Note: the PDK is modified. The flow below ran on IHP SG13G2 with a modified .lib file, in which the cells' delays, pin capacitances and power were randomly rescaled. The results are therefore not those of the original IHP SG13G2. The other PDK files (.lef, .gds, wire RC) are unchanged.

**config.mk**
```make
export PLATFORM = ihp-sg13g2
export DESIGN_NAME = asynch_edge_detect_bank_flat
export DESIGN_NICKNAME = d
export VERILOG_FILES = /design/src/rtl/asynch_edge_detect_bank_if.sv /design/src/rtl/asynch_edge_detect_bank.sv /design/src/flat_wrapper.sv
export SDC_FILE = /design/constraint.sdc
export NUM_CORES = 1
export LEC_CHECK = 0
export ABC_AREA = 0
export BUFFER_PORTS_ARGS = -buffer_cell sg13g2_buf_2
export CAP_MARGIN = 20
export CORE_ASPECT_RATIO = 1.2
export CORE_UTILIZATION = 62
export CTS_BUF_LIST = sg13g2_buf_2 sg13g2_buf_4 sg13g2_buf_8
export CTS_CLUSTER_DIAMETER = 50
export DETAILED_ROUTE_END_ITERATION = 10
export LIB_FILES = /design/modified/sg13g2_stdcell_typ_1p20V_25C.lib
export PLACE_DENSITY = 0.89
export SLEW_MARGIN = 20
export SYNTH_ARGS = -nofsm -noshare
export SYNTH_HDL_FRONTEND = slang
export SYNTH_SLANG_ARGS = --single-unit
```
**constraint.sdc**
```tcl
create_clock -name SYNC_CLK_IN -period 1.9 [get_ports SYNC_CLK_IN]
set_clock_uncertainty 0.2 [all_clocks]
set_input_delay 0.095 -clock SYNC_CLK_IN [delete_from_list [all_inputs] [get_ports SYNC_CLK_IN]]
set_output_delay 0.095 -clock SYNC_CLK_IN [all_outputs]
set_load 0.1 [all_outputs]
```
**src/rtl/asynch_edge_detect_bank_if.sv**
```systemverilog
// asynch_edge_detect_bank_if: channel inputs, mode/clear/select controls and status outputs of the edge detector bank
interface asynch_edge_detect_bank_if #(
  parameter int CHANNELS  = 4,
  parameter int CNT_WIDTH = 8
);
  localparam int SEL_WIDTH = CHANNELS > 1 ? $clog2(CHANNELS) : 1;
  logic [CHANNELS-1:0]   ASYNC_IN;
  logic [2*CHANNELS-1:0] MODE_IN;
  logic [CHANNELS-1:0]   CLEAR_IN;
  logic [SEL_WIDTH-1:0]  COUNT_SEL_IN;
  logic [CHANNELS-1:0]   LEVEL_OUT;
  logic [CHANNELS-1:0]   DETECT_OUT;
  logic [CHANNELS-1:0]   PENDING_OUT;
  logic                  ANY_PENDING_OUT;
  logic [CNT_WIDTH-1:0]  COUNT_OUT;
  modport slave (
    input  ASYNC_IN, MODE_IN, CLEAR_IN, COUNT_SEL_IN,
    output LEVEL_OUT, DETECT_OUT, PENDING_OUT, ANY_PENDING_OUT, COUNT_OUT
  );
  modport master (
    output ASYNC_IN, MODE_IN, CLEAR_IN, COUNT_SEL_IN,
    input  LEVEL_OUT, DETECT_OUT, PENDING_OUT, ANY_PENDING_OUT, COUNT_OUT
  );
endinterface

```
**src/rtl/asynch_edge_detect_bank.sv**
```systemverilog
// asynch_edge_detect_bank: per-channel synchroniser, glitch filter, edge-mode detect, sticky pending flag and saturating counter
module asynch_edge_detect_bank #(
  parameter int CHANNELS      = 4,
  parameter int SYNC_STAGES   = 2,
  parameter int FILTER_CYCLES = 0,
  parameter int CNT_WIDTH     = 8,
  parameter bit INIT_LEVEL    = 1'b0
) (
  input logic SYNC_CLK_IN,
  input logic RESET_N_IN,
  asynch_edge_detect_bank_if.slave bus
);
  localparam int FW = FILTER_CYCLES > 0 ? $clog2(FILTER_CYCLES + 1) : 1;
  logic [CHANNELS-1:0][SYNC_STAGES-1:0] sync_q, sync_d;
  logic [CHANNELS-1:0][FW-1:0]          fcnt_q, fcnt_d;
  logic [CHANNELS-1:0][CNT_WIDTH-1:0]   cnt_q, cnt_d;
  logic [CHANNELS-1:0]                  lvl_q, lvl_d, det_q, det_d, pend_q, pend_d, sl, acc;
  logic [CNT_WIDTH-1:0]                 cout_q, cout_d;

  always_comb begin
    {sl, acc, lvl_d, det_d, pend_d} = '0;
    sync_d = '0;
    fcnt_d = '0;
    cnt_d  = '0;
    for (int i = 0; i < CHANNELS; i++) begin
      sl[i]     = sync_q[i][SYNC_STAGES-1];
      acc[i]    = sl[i] != lvl_q[i] && fcnt_q[i] == FW'(FILTER_CYCLES);
      sync_d[i] = {sync_q[i][SYNC_STAGES-2:0], bus.ASYNC_IN[i]};
      fcnt_d[i] = (sl[i] == lvl_q[i] || acc[i]) ? '0 : fcnt_q[i] + 1'b1;
      lvl_d[i]  = acc[i] ? sl[i] : lvl_q[i];
      // new level 1 is a rise (mode bit 0), new level 0 a fall (mode bit 1)
      det_d[i]  = acc[i] & (sl[i] ? bus.MODE_IN[2*i] : bus.MODE_IN[2*i+1]);
      pend_d[i] = det_q[i] | (pend_q[i] & ~bus.CLEAR_IN[i]);
      cnt_d[i]  = bus.CLEAR_IN[i] ? CNT_WIDTH'(det_q[i]) :
                  (det_q[i] && !(&cnt_q[i])) ? cnt_q[i] + 1'b1 : cnt_q[i];
    end
    cout_d = 32'(bus.COUNT_SEL_IN) < CHANNELS ? cnt_q[bus.COUNT_SEL_IN] : '0;
  end

  always_ff @(posedge SYNC_CLK_IN or negedge RESET_N_IN)
    if (!RESET_N_IN) begin
      sync_q <= {CHANNELS*SYNC_STAGES{INIT_LEVEL}};
      fcnt_q <= '0;
      lvl_q  <= {CHANNELS{INIT_LEVEL}};
      det_q  <= '0;
      pend_q <= '0;
      cnt_q  <= '0;
      cout_q <= '0;
    end else begin
      sync_q <= sync_d;
      fcnt_q <= fcnt_d;
      lvl_q  <= lvl_d;
      det_q  <= det_d;
      pend_q <= pend_d;
      cnt_q  <= cnt_d;
      cout_q <= cout_d;
    end

  assign bus.LEVEL_OUT       = lvl_q;
  assign bus.DETECT_OUT      = det_q;
  assign bus.PENDING_OUT     = pend_q;
  assign bus.ANY_PENDING_OUT = |pend_q;
  assign bus.COUNT_OUT       = cout_q;
endmodule

```
**src/flat_wrapper.sv**
```systemverilog
// flat-port wrapper written by rule: the top's interface ports become plain ports
module asynch_edge_detect_bank_flat 
#(
  parameter int CHANNELS      = 4,
  parameter int SYNC_STAGES   = 2,
  parameter int FILTER_CYCLES = 0,
  parameter int CNT_WIDTH     = 8,
  parameter bit INIT_LEVEL    = 1'b0
)
  (SYNC_CLK_IN, RESET_N_IN, bus_ASYNC_IN, bus_MODE_IN, bus_CLEAR_IN, bus_COUNT_SEL_IN, bus_LEVEL_OUT, bus_DETECT_OUT, bus_PENDING_OUT, bus_ANY_PENDING_OUT, bus_COUNT_OUT);
  asynch_edge_detect_bank_if #(.CHANNELS(CHANNELS), .CNT_WIDTH(CNT_WIDTH)) bus_i ();
  input logic SYNC_CLK_IN;
  input logic RESET_N_IN;
  input wire logic [$bits(bus_i.ASYNC_IN)-1:0] bus_ASYNC_IN;
  input wire logic [$bits(bus_i.MODE_IN)-1:0] bus_MODE_IN;
  input wire logic [$bits(bus_i.CLEAR_IN)-1:0] bus_CLEAR_IN;
  input wire logic [$bits(bus_i.COUNT_SEL_IN)-1:0] bus_COUNT_SEL_IN;
  output wire logic [$bits(bus_i.LEVEL_OUT)-1:0] bus_LEVEL_OUT;
  output wire logic [$bits(bus_i.DETECT_OUT)-1:0] bus_DETECT_OUT;
  output wire logic [$bits(bus_i.PENDING_OUT)-1:0] bus_PENDING_OUT;
  output wire logic [$bits(bus_i.ANY_PENDING_OUT)-1:0] bus_ANY_PENDING_OUT;
  output wire logic [$bits(bus_i.COUNT_OUT)-1:0] bus_COUNT_OUT;
  assign bus_i.ASYNC_IN = bus_ASYNC_IN;
  assign bus_i.MODE_IN = bus_MODE_IN;
  assign bus_i.CLEAR_IN = bus_CLEAR_IN;
  assign bus_i.COUNT_SEL_IN = bus_COUNT_SEL_IN;
  assign bus_LEVEL_OUT = bus_i.LEVEL_OUT;
  assign bus_DETECT_OUT = bus_i.DETECT_OUT;
  assign bus_PENDING_OUT = bus_i.PENDING_OUT;
  assign bus_ANY_PENDING_OUT = bus_i.ANY_PENDING_OUT;
  assign bus_COUNT_OUT = bus_i.COUNT_OUT;
  asynch_edge_detect_bank #(.CHANNELS(CHANNELS), .SYNC_STAGES(SYNC_STAGES), .FILTER_CYCLES(FILTER_CYCLES), .CNT_WIDTH(CNT_WIDTH), .INIT_LEVEL(INIT_LEVEL)) u_core (.SYNC_CLK_IN(SYNC_CLK_IN), .RESET_N_IN(RESET_N_IN), .bus(bus_i));
endmodule
```
**ihp-sg13g2_excerpts/config.mk**
```make
# Some lines of ihp-sg13g2/config.mk
# A value set with ?= is a default, which the design's own settings replace.
export DONT_USE_CELLS += \
sg13g2_lgcp_1 \
sg13g2_sighold \
sg13g2_slgcp_1 \
sg13g2_dfrbp_2
export IO_PLACER_V ?= Metal2
export IO_PLACER_H ?= Metal3
export CORE_MARGIN ?= 17.5
export PLACE_DENSITY ?= 0.65
export MIN_ROUTING_LAYER    ?= Metal2
export MAX_ROUTING_LAYER    ?= Metal5
```
**ihp-sg13g2_excerpts/tech.lef**
```lef
# Some lines of ihp-sg13g2/lef/sg13g2_tech.lef
LAYER Metal1
  TYPE ROUTING ;
  DIRECTION HORIZONTAL ;
  PITCH 0.42 ;
  WIDTH 0.16 ;
END Metal1
LAYER Metal2
  TYPE ROUTING ;
  DIRECTION VERTICAL ;
  PITCH 0.48 ;
  WIDTH 0.20 ;
END Metal2
LAYER Metal3
  TYPE ROUTING ;
  DIRECTION HORIZONTAL ;
  PITCH 0.42 ;
  WIDTH 0.20 ;
END Metal3
LAYER Metal4
  TYPE ROUTING ;
  DIRECTION VERTICAL ;
  PITCH 0.48 ;
  WIDTH 0.20 ;
END Metal4
LAYER Metal5
  TYPE ROUTING ;
  DIRECTION HORIZONTAL ;
  PITCH 0.42 ;
  WIDTH 0.20 ;
END Metal5
# Some lines of ihp-sg13g2/lef/sg13g2_stdcell.lef
SITE CoreSite
  CLASS CORE ;
  SIZE 0.48 BY 3.78 ;
END CoreSite
```
**ihp-sg13g2_excerpts/setRC.tcl**
```tcl
# Some lines of ihp-sg13g2/setRC.tcl
# kohm/um and pF/um, for estimates until the routed wires are extracted.
set_layer_rc -layer Metal2 -resistance 2.53519E-03 -capacitance 1.69121E-04
set_layer_rc -layer Metal3 -resistance 1.54329E-03 -capacitance 1.82832E-04
set_layer_rc -layer Metal4 -resistance 6.31424E-04 -capacitance 1.66454E-04
set_layer_rc -layer Metal5 -resistance 6.84051E-04 -capacitance 8.57431E-05
set_wire_rc -signal -resistance 2.07259E-03 -capacitance 1.73072E-04
set_wire_rc -clock -resistance 2.48603E-03 -capacitance 1.44812E-04
```
**ihp-sg13g2_excerpts/modified/cells.lib**
```liberty
/* modified .lib (not the original values) */
/* Excerpt of the modified library that the flow read. Cells: for some kinds of gate, the type with
   the most total area after synthesis of run 1. It also covers part of the worst setup path after
   layout of run 1. Some of that path's arcs have their delay table, with only the index points near
   the path's slews and loads. Where several tables fit an arc's edges, the slowest sets its delay;
   tables that set no delay on this path are left out. Further tables are examples, with their first
   few index points only. Other cells, attributes and tables are omitted. */
/* /design/modified/sg13g2_stdcell_typ_1p20V_25C.lib (modified) */
library (sg13g2_stdcell_typ_1p20V_25C) {
  delay_model : table_lookup;
  capacitive_load_unit (1,pf);
  leakage_power_unit : "1pW";
  time_unit : "1ns";
  voltage_unit : "1V";
  nom_voltage : 1.2;
  power_lut_template (POWER_7x7ds1) {
    variable_1 : input_transition_time;
    variable_2 : total_output_net_capacitance;
  }
  lu_table_template (TIMING_DELAY_7x7ds1) {
    variable_1 : input_net_transition;
    variable_2 : total_output_net_capacitance;
  }
  power_lut_template (passive_POWER_7x1ds1) {
    variable_1 : input_transition_time;
  }
  cell (sg13g2_a21oi_1) {
    area : 9.072;
    cell_leakage_power : 129.359;
    pin (Y) {
      direction : "output";
      function : "!((A1*A2)+B1)";
      max_capacitance : 0.3;
      timing () {
        related_pin : "A1";
        timing_sense : negative_unate;
        timing_type : combinational;
        cell_rise (TIMING_DELAY_7x7ds1) {
          index_1 ("0.0186, 0.0966");
          index_2 ("0.001, 0.0234, 0.039");
          values ( \
            "0.0478484, 0.182277, 0.274111", \
            "0.0741008, 0.215385, 0.307651" \
          );
        }
      }
      internal_power () {
        related_pin : "B1";
        rise_power (POWER_7x7ds1) {
          index_1 ("0.0186, 0.0966");
          index_2 ("0.001, 0.0234, 0.039");
          values ( \
            "0.00235911, 0.00282981, 0.00278639", \
            "0.00229658, 0.00256801, 0.00261854" \
          );
        }
      }
    }
    pin (A1) {
      direction : "input";
      capacitance : 0.00244128;
    }
    pin (A2) {
      direction : "input";
      capacitance : 0.00247009;
    }
    pin (B1) {
      direction : "input";
      capacitance : 0.00233141;
    }
  }
  cell (sg13g2_and4_1) {
    area : 14.5152;
    cell_leakage_power : 188.367;
    pin (X) {
      direction : "output";
      function : "(A*B*C*D)";
      max_capacitance : 0.3;
      timing () {
        related_pin : "A";
        timing_sense : positive_unate;
        timing_type : combinational;
        cell_rise (TIMING_DELAY_7x7ds1) {
          index_1 ("0.0186, 0.0966");
          index_2 ("0.001, 0.0234, 0.039");
          values ( \
            "0.114921, 0.198617, 0.24464", \
            "0.145299, 0.229687, 0.275629" \
          );
        }
      }
    }
    pin (A) {
      direction : "input";
      capacitance : 0.00248826;
    }
    pin (B) {
      direction : "input";
      capacitance : 0.00262058;
    }
    pin (C) {
      direction : "input";
      capacitance : 0.00261575;
    }
    pin (D) {
      direction : "input";
      capacitance : 0.00262411;
    }
  }
  cell (sg13g2_buf_1) {
    area : 7.2576;
    cell_leakage_power : 155.547;
    pin (X) {
      direction : "output";
      function : "A";
      max_capacitance : 0.3;
    }
    pin (A) {
      direction : "input";
      capacitance : 0.00185598;
    }
  }
  cell (sg13g2_buf_2) {
    area : 9.072;
    pin (X) {
      direction : "output";
      function : "A";
      max_capacitance : 0.6;
      timing () {
        related_pin : "A";
        timing_sense : positive_unate;
        timing_type : combinational;
        cell_rise (TIMING_DELAY_7x7ds1) {
          index_1 ("0.0186, 0.0966");
          index_2 ("0.0468, 0.078, 0.1296");
          values ( \
            "0.135036, 0.181865, 0.258852", \
            "0.176254, 0.223031, 0.299965" \
          );
        }
      }
    }
    pin (A) {
      direction : "input";
      capacitance : 0.00214779;
    }
  }
  cell (sg13g2_dfrbpq_1) {
    area : 48.9888;
    cell_leakage_power : 541.147;
    pin (Q) {
      direction : "output";
      function : "IQ";
      max_capacitance : 0.3;
      timing () {
        related_pin : "CLK";
        timing_sense : non_unate;
        timing_type : rising_edge;
        cell_rise (TIMING_DELAY_7x7ds1) {
          index_1 ("0.0186, 0.0966");
          index_2 ("0.001, 0.0234, 0.039");
          values ( \
            "0.186011, 0.263652, 0.315198", \
            "0.230721, 0.309045, 0.360729" \
          );
        }
      }
    }
    pin (CLK) {
      direction : "input";
      capacitance : 0.00296356;
      internal_power () {
        rise_power (passive_POWER_7x1ds1) {
          index_1 ("0.0186, 0.0966, 0.174");
          values ( \
            "0.0186691, 0.0180162, 0.0180609" \
          );
        }
      }
    }
    pin (D) {
      direction : "input";
      capacitance : 0.00151899;
    }
    pin (RESET_B) {
      direction : "input";
      capacitance : 0.00544273;
    }
    ff (IQ,IQN) {
      clear : "RESET_B'";
      clocked_on : "CLK";
      next_state : "D";
    }
  }
  cell (sg13g2_dlygate4sd3_1) {
    area : 16.3296;
    pin (X) {
      direction : "output";
      function : "A";
      max_capacitance : 0.3;
      timing () {
        related_pin : "A";
        timing_sense : positive_unate;
        timing_type : combinational;
        cell_rise (TIMING_DELAY_7x7ds1) {
          index_1 ("0.0186, 0.0966, 0.174");
          index_2 ("0.001, 0.0234");
          values ( \
            "0.369205, 0.452562", \
            "0.412666, 0.496064", \
            "0.444771, 0.52808" \
          );
        }
        cell_fall (TIMING_DELAY_7x7ds1) {
          index_1 ("0.0186, 0.0966");
          index_2 ("0.001, 0.0234, 0.039");
          values ( \
            "0.384055, 0.467646, 0.509883", \
            "0.43022, 0.513785, 0.555469" \
          );
        }
      }
    }
    pin (A) {
      direction : "input";
      capacitance : 0.00123143;
    }
  }
  cell (sg13g2_inv_1) {
    area : 5.4432;
    cell_leakage_power : 112.776;
    pin (Y) {
      direction : "output";
      function : "!(A)";
      max_capacitance : 0.3;
      timing () {
        related_pin : "A";
        timing_sense : negative_unate;
        timing_type : combinational;
        cell_rise (TIMING_DELAY_7x7ds1) {
          index_1 ("0.0186, 0.0966");
          index_2 ("0.001, 0.0234, 0.039");
          values ( \
            "0.0152179, 0.0628237, 0.0948214", \
            "0.0294767, 0.0942605, 0.127533" \
          );
        }
      }
    }
    pin (A) {
      direction : "input";
      capacitance : 0.00289612;
    }
  }
  cell (sg13g2_mux4_1) {
    area : 38.1024;
    cell_leakage_power : 878.803;
    pin (X) {
      direction : "output";
      function : "(A0*(!S0*!S1))+(A1*(S0*!S1))+(A2*(!S0*S1))+(A3*(S0*S1))";
      max_capacitance : 0.3;
      timing () {
        related_pin : "S0";
        timing_sense : negative_unate;
        timing_type : combinational;
        when : "(A2 * !A3 * S1)";
        cell_fall (TIMING_DELAY_7x7ds1) {
          index_1 ("0.174, 0.3294, 0.6408");
          index_2 ("0.001, 0.0234, 0.039");
          values ( \
            "0.319413, 0.418692, 0.467764", \
            "0.365123, 0.464168, 0.51304", \
            "0.433414, 0.532788, 0.581498" \
          );
        }
      }
      internal_power () {
        related_pin : "S1";
        rise_power (POWER_7x7ds1) {
          index_1 ("0.0186, 0.0966, 0.174");
          index_2 ("0.001, 0.0234, 0.039");
          values ( \
            "0.0118984, 0.0123771, 0.0124502", \
            "0.0123678, 0.0129476, 0.0129857", \
            "0.0128029, 0.0132415, 0.0133567" \
          );
        }
      }
    }
    pin (A0) {
      direction : "input";
      capacitance : 0.0026711;
    }
    pin (A1) {
      direction : "input";
      capacitance : 0.00264935;
    }
    pin (A2) {
      direction : "input";
      capacitance : 0.00266981;
    }
    pin (A3) {
      direction : "input";
      capacitance : 0.0027291;
    }
    pin (S0) {
      direction : "input";
      capacitance : 0.00791883;
    }
    pin (S1) {
      direction : "input";
      capacitance : 0.00481733;
    }
  }
  cell (sg13g2_nand2_1) {
    area : 7.2576;
    cell_leakage_power : 117.806;
    pin (Y) {
      direction : "output";
      function : "!(A*B)";
      max_capacitance : 0.3;
      timing () {
        related_pin : "A";
        timing_sense : negative_unate;
        timing_type : combinational;
        cell_rise (TIMING_DELAY_7x7ds1) {
          index_1 ("0.0186, 0.0966, 0.174");
          index_2 ("0.001, 0.0234, 0.039");
          values ( \
            "0.020219, 0.0773057, 0.115785", \
            "0.038898, 0.115267, 0.155119", \
            "0.0482196, 0.145344, 0.189956" \
          );
        }
      }
    }
    pin (A) {
      direction : "input";
      capacitance : 0.00225103;
    }
    pin (B) {
      direction : "input";
      capacitance : 0.00232293;
    }
  }
  cell (sg13g2_nor2_1) {
    area : 7.2576;
    cell_leakage_power : 144.287;
    pin (Y) {
      direction : "output";
      function : "!(A+B)";
      max_capacitance : 0.3;
      timing () {
        related_pin : "A";
        timing_sense : negative_unate;
        timing_type : combinational;
        cell_rise (TIMING_DELAY_7x7ds1) {
          index_1 ("0.0186, 0.0966");
          index_2 ("0.001, 0.0234");
          values ( \
            "0.0440453, 0.181563", \
            "0.0688911, 0.214242" \
          );
        }
      }
    }
    pin (A) {
      direction : "input";
      capacitance : 0.00337515;
    }
    pin (B) {
      direction : "input";
      capacitance : 0.00324016;
    }
  }
  cell (sg13g2_o21ai_1) {
    area : 9.072;
    cell_leakage_power : 120.308;
    pin (Y) {
      direction : "output";
      function : "!((A1+A2)*B1)";
      max_capacitance : 0.3;
      timing () {
        related_pin : "A1";
        timing_sense : negative_unate;
        timing_type : combinational;
        cell_rise (TIMING_DELAY_7x7ds1) {
          index_1 ("0.0186, 0.0966, 0.174");
          index_2 ("0.001, 0.0234, 0.039");
          values ( \
            "0.0855571, 0.286243, 0.42366", \
            "0.122046, 0.327721, 0.4655", \
            "0.145772, 0.363219, 0.501503" \
          );
        }
      }
    }
    pin (A1) {
      direction : "input";
      capacitance : 0.00249495;
    }
    pin (A2) {
      direction : "input";
      capacitance : 0.00247204;
    }
    pin (B1) {
      direction : "input";
      capacitance : 0.00237513;
    }
  }
  cell (sg13g2_or2_1) {
    area : 9.072;
    cell_leakage_power : 117.193;
    pin (X) {
      direction : "output";
      function : "(A+B)";
      max_capacitance : 0.3;
      timing () {
        related_pin : "A";
        timing_sense : positive_unate;
        timing_type : combinational;
        cell_rise (TIMING_DELAY_7x7ds1) {
          index_1 ("0.0186, 0.0966, 0.174");
          index_2 ("0.001, 0.0234");
          values ( \
            "0.0434024, 0.0942026", \
            "0.0720184, 0.123222", \
            "0.0904727, 0.142345" \
          );
        }
      }
    }
    pin (A) {
      direction : "input";
      capacitance : 0.00234531;
    }
    pin (B) {
      direction : "input";
      capacitance : 0.00218226;
    }
  }
  cell (sg13g2_xor2_1) {
    area : 14.5152;
    cell_leakage_power : 378.875;
    pin (X) {
      direction : "output";
      function : "(A^B)";
      max_capacitance : 0.3;
      timing () {
        related_pin : "A";
        timing_sense : non_unate;
        timing_type : combinational;
        cell_rise (TIMING_DELAY_7x7ds1) {
          index_1 ("0.0186, 0.0966, 0.174");
          index_2 ("0.001, 0.0234");
          values ( \
            "0.0440446, 0.143", \
            "0.0655047, 0.167825", \
            "0.0786375, 0.188723" \
          );
        }
      }
    }
    pin (A) {
      direction : "input";
      capacitance : 0.00557291;
    }
    pin (B) {
      direction : "input";
      capacitance : 0.00498154;
    }
  }
}
```
The following results are with the modified .lib, not the original.
Cells and area after synthesis of run 1, for the excerpt's cell types.
Instances and area: dfrbpq_1 (number 60, area 2939.3 µm²); mux4_1 (number 8, area 304.8 µm²); a21oi_1 (number 24, area 217.7 µm²); nor2_1 (number 21, area 152.4 µm²); o21ai_1 (number 16, area 145.2 µm²); nand2_1 (number 15, area 108.9 µm²); and4_1 (number 7, area 101.6 µm²); inv_1 (number 12, area 65.3 µm²); buf_1 (number 8, area 58.1 µm²); xor2_1 (number 3, area 43.5 µm²); or2_1 (number 2, area 18.1 µm²); other types (19) (number 66, area 738.5 µm²); all cells (number 242, area 4893.4 µm²).

Cell delays on the worst setup path of the routed design of run 1. Extracted parasitics: loads include the wires, and delays are computed at the effective capacitance, not at the whole load.

Path type: input port to flip-flop. Input arrival: 0.0950 ns.

Arc by arc: dlygate4sd3_1 (pins A to X, edge in and out rise to rise, wire delay to the input 0.0000 ns, slew at the input 0.0001 ns, output load 0.0038 pF, arc delay 0.3693 ns, arrival at the output 0.4643 ns); buf_2 (pins A to X, edge in and out rise to rise, wire delay to the input 0.0000 ns, slew at the input 0.0400 ns, output load 0.0919 pF, arc delay 0.2120 ns, arrival at the output 0.6764 ns); mux4_1 (pins S0 to X, edge in and out rise to fall, wire delay to the input 0.0023 ns, slew at the input 0.2060 ns, output load 0.0033 pF, arc delay 0.3388 ns, arrival at the output 1.0175 ns); dlygate4sd3_1 (pins A to X, edge in and out fall to fall, wire delay to the input 0.0000 ns, slew at the input 0.0509 ns, output load 0.0038 pF, arc delay 0.4135 ns, arrival at the output 1.4310 ns).

Arrival: 1.4311 ns. Data required time: 1.8854 ns. Setup slack: 0.4544 ns.

The following results are with the modified .lib, not the original.
==> results.ini, run 1 <==
[worst_setup_path]
cpMostUsedCell = dlygate4sd3_1
critPathMaxFanout = 8
critPathLaunchType = primary input
path_class = primary input to flop
critPathMaxStageDelay_ps = 410
critPathBufInv = 3
crit_chain = dlygate4sd3_1 -> buf_2 -> mux4_1 -> dlygate4sd3_1
path_delay_family = buffers and inverters
worstPathArrival_ps = 1430
worst_setup_path_end_kind = flop
cp_slowest_cell = dlygate4sd3_1
cp.required_ps = 1890

[timing]
drv_slew = 0
tns_ps = 0
setup_viol = 0
hold_violations = 0
slew_headroom = 0.900
drv_fanout = 1
worst_pin_slew_ps = 250
post-route-min-period_ps = 1450
rsz0062_at_grt = no
finalCritPeriodShare = 0.761
fmax_mhz = 692
timing.hold.ws_ps = 30.5

[layout]
area_growth_pct = 23.6
fin_util = 0.794
drive_above_1_share = 0.212
antenna_cells = 0
nets = 344

[power_and_ir_drop]
clkPwrFrac = 0.300
p_int_mw = 4.14
comb_power_share = 0.059
p_leak_nw = 232
pwr_density_cell_nw_per_um2 = 771
switching_share = 0.113
p_sw_uw = 525
peakVddDrop_uv = 3600
seqPwrFrac = 0.641

[logic_synthesis]
synth.most_common_cell = dfrbpq_1
synth_flop_cell = dfrbpq_1
synth-seq-cells = 60
syn_area_sq_um = 4890
synth.avg_cell_area_sq_um = 20.2
ys_top_cells_by_count = 60 x dfrbpq_1, 24 x a21oi_1, 21 x nor2_1
ys_types = 30
synth_top_area_frac = 0.601
synth_area_leader_cell = dfrbpq_1
yosysSeqAreaShare = 0.601
syn_nets = 262
synth-warning-count = 1
synthTopCellsByArea = dfrbpq_1 60%, mux4_1 6.2%, a21oi_1 4.4%, nor2_1 3.1%, o21ai_1 3.0%
syn_inst = 242

[clocking]
cts_tree = built
cts_buffer_depth = 2
cts_root_buffer = buf_4
clk_pin_slew_ps = 30
clock_sinks = 60
clock_latency_ps = 330
cts_buffers = 17
htree_levels = 4

[global_route]
grt_pass1_vias = 2144
grt-ovfl-total = 0
track_usage = 0.0876
grt_max_degree = 17
grt_antenna_before_repair = 0
grt_pass1_wl_um = 14500

[detailed_routing]
vias_per_cell = 6.79
firstDrtPassIters = 4
drt_iter0_markers = 301
drt_wl_total_um = 9210
drc = 0
routed-via-count = 2214
wl_per_cell_um = 28.3
route.antenna.remaining_nets = 0

[floorplanning]
initial_core_util = 0.642
ios = 41
die_w_um = 116
dieArea_sq_um = 15400
coreArea_sq_um = 7620
std_cell_rows = 25
tap_cells = 0
die_y_um = 132

[place]
numPortBuffers = 40
hpwlAfterDp_um = 6130
place.gp.congestion = 0.479

[flow_run]
drv_cap = 0

[status]
status = finished, violations left
violations = fanout limit

[min_path]
hp-class = flop to flop

-- worst register-to-register path, stage by stage, from the launching register on --
cell,delay [ps]
dfrbpq_1,290
nand4_1,210
nor2_1,210
o21ai_1,130
a21oi_1,90
-- stage by stage --
stage                     power [mW]  setup WS, ps  instances  area (sq um)
after global placement          3.25           711        285          5270
final                           4.66           454        326          6050
after detailed placement        3.25           676        285          5270
after global routing            4.76           458        326          6050
after CTS                       4.67           489        326          6050
after floorplan                 3.17           335        242          4890
-- state kept, by name, indices dropped and copies added, names as in the netlist --
name	flops
u_core.bus.DETECT_OUT	4
u_core.sl	4
u_core.cnt_q	32
u_core.bus.LEVEL_OUT	4
u_core.bus.COUNT_OUT	8
u_core.sync_d	4
u_core.bus.PENDING_OUT	4
-- final cells by class --
cell class / instances / area (sq um)
inverters: 12 / 65.3
clock buffers: 21 / 450
flip-flops and latches: 60 / 2940
fillers: 264 / 1570
multi-input cells: 161 / 1820
repair buffers: 72 / 777
-- routing by layer --
metal	GRT usage	routed length, um
Metal5	0	0
Metal4	0.0112	693
Metal3	0.103	3380
Metal2	0.260	5140
-- cell usage in the layout, fill, tap and decap left out, types with 2 or more instances in the layout --
cell type,netlist,layout
nand3_1,6,6
a21oi_1,24,24
nand4_1,6,6
dlygate4sd3_1,0,20
and4_1,7,7
nor3_1,13,13
or2_1,2,2
xor2_1,3,3
nand2_1,15,15
dfrbpq_1,60,60
nor2b_1,7,7
mux2_1,4,4
nand3b_1,4,4
and3_1,3,3
buf_4,1,5
buf_8,0,16
and2_1,8,8
nor2_1,21,21
nor3_2,2,2
buf_2,0,40
buf_1,8,12
inv_1,12,12
a21o_1,4,4
mux4_1,8,8
o21ai_1,16,16
-- final timing paths --
check                                    start                       to  slack (ps)  depth (start not counted)
setup reg to reg              u_core.cnt_q[22]         u_core.cnt_q[18]         600                          4
max in group asynchronous           RESET_N_IN         u_core.sync_d[5]         710                          4
hold / removal                u_core.sync_d[5]             u_core.sl[2]          30                          0
setup / recovery           bus_COUNT_SEL_IN[0]  u_core.bus.COUNT_OUT[7]         450                          4
min in group asynchronous           RESET_N_IN         u_core.cnt_q[22]         230                          2
hold reg to reg               u_core.sync_d[5]             u_core.sl[2]          30                          0
-- kinds of logic after synthesis --
logic type	after synthesis	synth area share
simple gates	101	0.197
flops	60	0.601
xor+xnor	3	0.00890
buf+inv	21	0.0282
mux	13	0.0812
compound gates	44	0.0845
-- power by group through the flow --
stage	sequential, mW	clock [mW]	combinational (mW)
2_1_floorplan	3.09	0	0.0831
3_3_place_gp	3.01	0	0.232
3_5_place_dp	3.02	0	0.237
4_1_cts	2.99	1.41	0.273
5_1_grt	2.99	1.48	0.287
6_report	2.99	1.40	0.275
-- repair_timing --
action / 4_1_cts / 5_1_grt
hold buffers: 20 / 0
resized for setup: 0 / 0
endpoints found under the hold margin: 56 / 0
setup buffers: 0 / 0
Note: power is estimated with default switching activity, not from simulation.
==> inputs of run 2 (changes only) <==
--- a/config.mk
+++ b/config.mk
@@ -9,12 +9,12 @@
 export BUFFER_PORTS_ARGS = -buffer_cell sg13g2_buf_2
 export CAP_MARGIN = 20
 export CORE_ASPECT_RATIO = 1.2
-export CORE_UTILIZATION = 62
+export CORE_UTILIZATION = 52
 export CTS_BUF_LIST = sg13g2_buf_2 sg13g2_buf_4 sg13g2_buf_8
 export CTS_CLUSTER_DIAMETER = 50
 export DETAILED_ROUTE_END_ITERATION = 10
 export LIB_FILES = /design/modified/sg13g2_stdcell_typ_1p20V_25C.lib
-export PLACE_DENSITY = 0.89
+export PLACE_DENSITY = 0.79
 export SLEW_MARGIN = 20
 export SYNTH_ARGS = -nofsm -noshare
 export SYNTH_HDL_FRONTEND = slang
==> constraint.sdc (replaced) <==
create_clock -name SYNC_CLK_IN -period 1.2 [get_ports SYNC_CLK_IN]
set_clock_uncertainty 0.2 [all_clocks]
set_input_delay 0.06 -clock SYNC_CLK_IN [delete_from_list [all_inputs] [get_ports SYNC_CLK_IN]]
set_output_delay 0.06 -clock SYNC_CLK_IN [all_outputs]
set_load 0.1 [all_outputs]
The following results are with the modified .lib, not the original.
==> run 2 against run 1 <==
  * The flow still finishes with violations (fanout limit)
  * Combinational power increased by 75%
  * Sequential cell count unchanged
  * Register-to-register slack got worse by 590 ps
  * Wire length increased by 1.1%
  * Hold slack got worse by 8.0 ps
  * Via count increased by 1.4%
  * Sequential power increased by 59%
  * Critical path depth unchanged
  * Sequential share of layout area decreased by 3.2 points
  * Count of clock-buffer cells in the layout increased by 9
==> results.ini, run 2 (synthesis gave the netlist of run 1 again) <==
[flow_run]
drv_cap = 0  ; unchanged

[layout]
fin_util = 0.728  ; -0.0652
antenna_cells = 0  ; unchanged
layout_common_cells = 58 x buf_2, 46 x dfrbpq_1, 44 x buf_1
largest_reg_flops = 32  ; unchanged
top_register = u_core.cnt_q
drive_above_1_share = 0.280  ; +0.0688
num-fill-cells = 371  ; +41%
area_growth_pct = 33.4
nets = 387  ; +13%
mostFrequentLayoutCell = buf_2

[detailed_routing]
wl_per_cell_um = 24.6  ; -13%
route.antenna.remaining_nets = 0  ; unchanged
firstDrtPassIters = 4  ; unchanged
routed-via-count = 2244  ; +1.4%
vias_per_cell = 5.94  ; -13%
drc = 0  ; unchanged
drt_iter0_markers = 234  ; -22%
drt_wl_total_um = 9310  ; +1.1%

[place]
dp_slack_ps = 35.8  ; -640 ps
place.gp.congestion = 0.478  ; about the same
numPortBuffers = 40  ; unchanged
hpwlAfterDp_um = 6490  ; +5.9%

[floorplanning]
coreArea_sq_um = 8960  ; +18%
initial_core_util = 0.546  ; -0.0963
die_w_um = 124  ; +6.4%
tap_cells = 0  ; unchanged
ios = 41  ; unchanged
die_y_um = 141  ; +6.8%
dieArea_sq_um = 17500  ; +14%
std_cell_rows = 27  ; +8.0%

[clocking]
cts_root_buffer = buf_4
clk_pin_slew_ps = 30  ; about the same
htree_levels = 4  ; unchanged
cts_buffers = 17  ; unchanged
cts_tree = built
cts_buffer_depth = 2  ; unchanged
clock_latency_ps = 340  ; about the same
clock_sinks = 60  ; unchanged

[global_route]
grt-ovfl-total = 0  ; unchanged
grt_max_degree = 17  ; unchanged
grt_pass1_vias = 2204  ; +2.8%
track_usage = 0.0753  ; -0.0124
grt_pass1_wl_um = 14200  ; -2.4%
grt_antenna_before_repair = 0  ; unchanged

[min_path]
hp-class = primary input to flop

[timing]
fmax_mhz = 843
final.setup.worst_slack_ps = 14.2  ; -440 ps
drv_fanout = 1  ; unchanged
rsz0062_at_grt = yes
drv_slew = 0  ; unchanged
post-route-min-period_ps = 1190
hold_violations = 0  ; unchanged
slew_headroom = 0.905  ; +0.00430
worst_pin_slew_ps = 239  ; -10.8 ps
setup_viol = 0  ; unchanged
finalCritPeriodShare = 0.988

[power_and_ir_drop]
p_leak_nw = 330  ; +42%
pwr_density_cell_nw_per_um2 = 1170  ; +52%
peakVddDrop_uv = 11700  ; +220%
power.total_mw = 7.66  ; +64%

[worst_setup_path]
critPathMaxFanout = 5  ; -3
path_class = flop to flop
worst_setup_path_end_kind = flop
critPathLaunchType = flop
worstPathArrival_ps = 1180  ; -250 ps
cp_slowest_cell = dfrbpq_2
crit_chain = nand4_1 -> o21ai_1 -> xor2_1 -> nor2_2
cp.required_ps = 1190  ; -700 ps
critPathMaxStageDelay_ps = 250  ; -160 ps

[status]
violations = fanout limit
status = finished, violations left

## run 2: changes by cell type in the layout (fill, tap and decap cells not counted), sizes merged
cell / before / now
dlygate4sd3: 20 / 21
buf: 73 / 124
## run 2: metal layers
layer | global-route usage | up-vias | wire, um
Metal5 | 0 | - | 0
Metal2 | 0.217 | 995 | 5510
Metal4 | 0.00493 | 0 | 420
Metal1 | - | 1180 | -
Metal3 | 0.0971 | 69 | 3380
## run 2: path summary, 6_finish.rpt
path | start | end | slack [ps] | cells past startpoint
setup / recovery | u_core.cnt_q[18] | u_core.cnt_q[19] | 10 | 4
hold / removal | bus_ASYNC_IN[3] | u_core.sync_d[7] | 20 | 2
setup reg to reg | u_core.cnt_q[18] | u_core.cnt_q[19] | 10 | 4
hold reg to reg | u_core.sync_d[3] | u_core.sl[1] | 30 | 0
max in group asynchronous | RESET_N_IN | u_core.sl[3] | 210 | 4
min in group asynchronous | RESET_N_IN | u_core.sync_d[3] | 180 | 2
## run 2: report_power, final
group	switching, mW	internal [mW]	total, mW
clock	0.566	1.88	2.45
combinational	0.247	0.232	0.480
sequential	0.0341	4.70	4.74
total	0.847	6.82	7.66
## run 2: worst max-delay path: cells and delay by family (launching register included)
| family | cells | cell delay, ps |
|---|---|---|
| AOI/OAI and AO/OA | 1 | 230 |
| xor gates and xnor gates | 1 | 140 |
| and+or+nand+nor | 2 | 220 |
| DFF | 1 | 250 |
## run 2: repair_timing
| action | in CTS | in global routing |
|---|---|---|
| setup buffers | 0 | 14 |
| setup endpoints to repair | 1 | 22 |
| gates resized for setup | 1 | 16 |
| pin swaps | 0 | 14 |
| hold buffers | 19 | 4 |
| endpoints found under the hold margin | 68 | 4 |
## run 2: final cells by class
class | instances | area [sq um] | area share
Clock buffer | 30 | 532 | 0.0814
Inverter | 12 | 65.3 | 0.0100
Multi-Input combinational cell | 161 | 1840 | 0.281
Sequential cell | 60 | 2960 | 0.454
Timing Repair Buffer | 115 | 1130 | 0.173
## run 2: metrics by stage
| step | hold slack (ps) | TNS (ps) | instances | instance area [sq um] |
|---|---|---|---|---|
| finish | 22.5 | 0 | 378 | 6530 |
| global route | 0.684 | -117 | 378 | 6530 |
| CTS | 7.26 | 0 | 362 | 6350 |
| detailed placement | -36.9 | 0 | 313 | 5500 |
| global placement | -37.7 | 0 | 313 | 5500 |
| floorplan | -102 | -643 | 242 | 4910 |
==> inputs of run 3 (changes only) <==
--- a/config.mk
+++ b/config.mk
@@ -6,12 +6,12 @@
 export NUM_CORES = 1
 export LEC_CHECK = 0
 export ABC_AREA = 0
-export BUFFER_PORTS_ARGS = -buffer_cell sg13g2_buf_2
+export BUFFER_PORTS_ARGS = -buffer_cell sg13g2_buf_4
 export CAP_MARGIN = 20
 export CORE_ASPECT_RATIO = 1.2
 export CORE_UTILIZATION = 52
 export CTS_BUF_LIST = sg13g2_buf_2 sg13g2_buf_4 sg13g2_buf_8
-export CTS_CLUSTER_DIAMETER = 50
+export CTS_CLUSTER_DIAMETER = 120
 export DETAILED_ROUTE_END_ITERATION = 10
 export LIB_FILES = /design/modified/sg13g2_stdcell_typ_1p20V_25C.lib
 export PLACE_DENSITY = 0.79
The following results are with the modified .lib, not the original.
==> run 3 against run 2 <==
  * The flow still finishes with violations (fanout limit)
  * Utilization is 1.7 points higher
  * Final cell count is 2.1% lower
  * Largest cell class unchanged
  * Sequential cell count is the same
  * Hold slack improved by 0.87 ps
  * Global-route usage up 0.16 points
  * Count of clock-buffer cells in the layout increased by 2
  * Maximum frequency rose by 1.2%
  * First-iteration DRC count decreased by 37%
  * Register-to-register slack is essentially flat
  * Clock power increased by 2%
  * Largest power group unchanged
==> results.ini, run 3 (synthesis gave the netlist of run 1 again) <==
[clocking]
clock_sinks = 60  ; unchanged
cts_buffers = 17  ; unchanged
clk_pin_slew_ps = 30  ; about the same
cts_buffer_depth = 2  ; unchanged
htree_levels = 4  ; unchanged
clock_latency_ps = 330  ; about the same
cts_tree = built
cts_root_buffer = buf_4

[worst_setup_path]
r2r-end = u_core.cnt_q[11]
timing.rr.start = u_core.cnt_q[10]
worstPathArrival_ps = 1170  ; about the same
critPathLaunchType = flop
worst_setup_path_end_kind = flop
rr_worst_depth = 4  ; unchanged
crit_start = u_core.cnt_q[10]
rrSetupSlack_ps = 30  ; about the same
cp.required_ps = 1200  ; about the same
cp-endpoint = u_core.cnt_q[11]
path_class = flop to flop
critPathMaxFanout = 5  ; unchanged

[global_route]
grt_antenna_before_repair = 0  ; unchanged
grt_pass1_wl_um = 14500  ; +2.7%
grt_max_degree = 17  ; unchanged
grt_pass1_vias = 2276  ; +3.3%
grt-ovfl-total = 0  ; unchanged
track_usage = 0.0768  ; +0.00157

[layout]
mostFrequentLayoutCell = dfrbpq_1
fin_cells = 370  ; -2.1%
antenna_cells = 0  ; unchanged
drive_above_1_share = 0.278  ; -0.00204
nets = 377  ; -2.6%
top_register = u_core.cnt_q
area_growth_pct = 36.5
num-fill-cells = 374  ; +0.81%
layout_common_cells = 48 x dfrbpq_1, 42 x buf_4, 40 x buf_1
largest_reg_flops = 32  ; unchanged

[detailed_routing]
vias_per_cell = 5.94  ; about the same
route.antenna.remaining_nets = 0  ; unchanged
drt_iter0_markers = 147  ; -37%
firstDrtPassIters = 4  ; unchanged
drt_wl_total_um = 9080  ; -2.5%
wl_per_cell_um = 24.5  ; -0.35%
routed-via-count = 2197  ; -2.1%
drc = 0  ; unchanged

[power_and_ir_drop]
peakVddDrop_uv = 9150  ; -22%
pwr_density_cell_nw_per_um2 = 1160  ; -0.94%
p_leak_nw = 312  ; -5.4%
power.total_mw = 7.77  ; +1.3%

[timing]
timing.hold.ws_ps = 23.4  ; +0.870 ps
final.setup.worst_slack_ps = 28.3  ; +14.1 ps
drv_slew = 0  ; unchanged
setup_viol = 0  ; unchanged
drv_fanout = 1  ; unchanged
finalCritPeriodShare = 0.976  ; -0.0117
fmax_mhz = 853  ; +1.2%
post-route-min-period_ps = 1170  ; -14.1 ps
worst_pin_slew_ps = 200  ; -39.3 ps
slew_headroom = 0.920  ; +0.0157
hold_violations = 0  ; unchanged

[status]
violations = fanout limit
status = finished, violations left

[place]
place.gp.congestion = 0.478  ; about the same
dp_slack_ps = 39.1  ; +3.30 ps
hpwlAfterDp_um = 6640  ; +2.3%
place_inst = 315  ; +0.64%
numPortBuffers = 40  ; unchanged

[floorplanning]
initial_core_util = 0.546  ; unchanged
dieArea_sq_um = 17500  ; unchanged
die_y_um = 141  ; unchanged
die_w_um = 124  ; unchanged
ios = 41  ; unchanged
coreArea_sq_um = 8960  ; unchanged
std_cell_rows = 27  ; unchanged
tap_cells = 0  ; unchanged

[flow_run]
drv_cap = 0  ; unchanged

[min_path]
hp-class = primary input to flop

-- run 3: critical path: stages, from the launching register on --
cell and delay (ps):
dfrbpq_2 250, nand4_1 200, o21ai_1 220, xor2_1 130, nor2_2 40
-- run 3: metal layers --
metal	wire [um]	global-route usage	vias to the layer above
Metal1	-	-	1161
Metal2	5150	0.211	972
Metal3	3490	0.105	62
Metal4	429	0.00658	2
Metal5	12	0	-
-- run 3: through the flow --
step | setup TNS, ps | instance area, sq um | utilization
after floorplan | -643 | 4910 | -
after global placement | 0 | 5730 | 0.639
after detailed placement | 0 | 5730 | 0.639
after CTS | 0 | 6610 | 0.737
after global routing | -24.1 | 6680 | 0.745
final | 0 | 6680 | 0.745
-- run 3: timing repair --
item,CTS,global route
pin swaps,0,6
setup endpoints to repair,2,17
gates resized for setup,2,15
setup buffers,0,4
hold buffers,19,0
endpoints found under the hold margin,81,0
-- run 3: worst min-delay path by stage --
stage                                from  slack (ps)  depth (start not counted)                to
after global routing      bus_ASYNC_IN[1]           5                          2  u_core.sync_d[3]
final                     bus_ASYNC_IN[1]          20                          2  u_core.sync_d[3]
after detailed placement  bus_ASYNC_IN[3]         -40                          1  u_core.sync_d[7]
after CTS                 bus_ASYNC_IN[1]          10                          2  u_core.sync_d[3]
after floorplan           bus_ASYNC_IN[0]        -100                          0  u_core.sync_d[1]
after global placement    bus_ASYNC_IN[2]         -40                          1  u_core.sync_d[5]
-- run 3: cell type report --
class / count / area (sq um) / area share
flip-flops and latches: 60 / 2960 / 0.443
repair buffers: 105 / 1260 / 0.189
clock buffers: 32 / 550 / 0.0823
multi-input cells: 161 / 1840 / 0.276
inverters: 12 / 65.3 / 0.00978
-- run 3: power by group --
group	internal [mW]	switching (mW)
Combinational	0.275	0.247
Sequential	4.70	0.0338
Clock	1.93	0.583
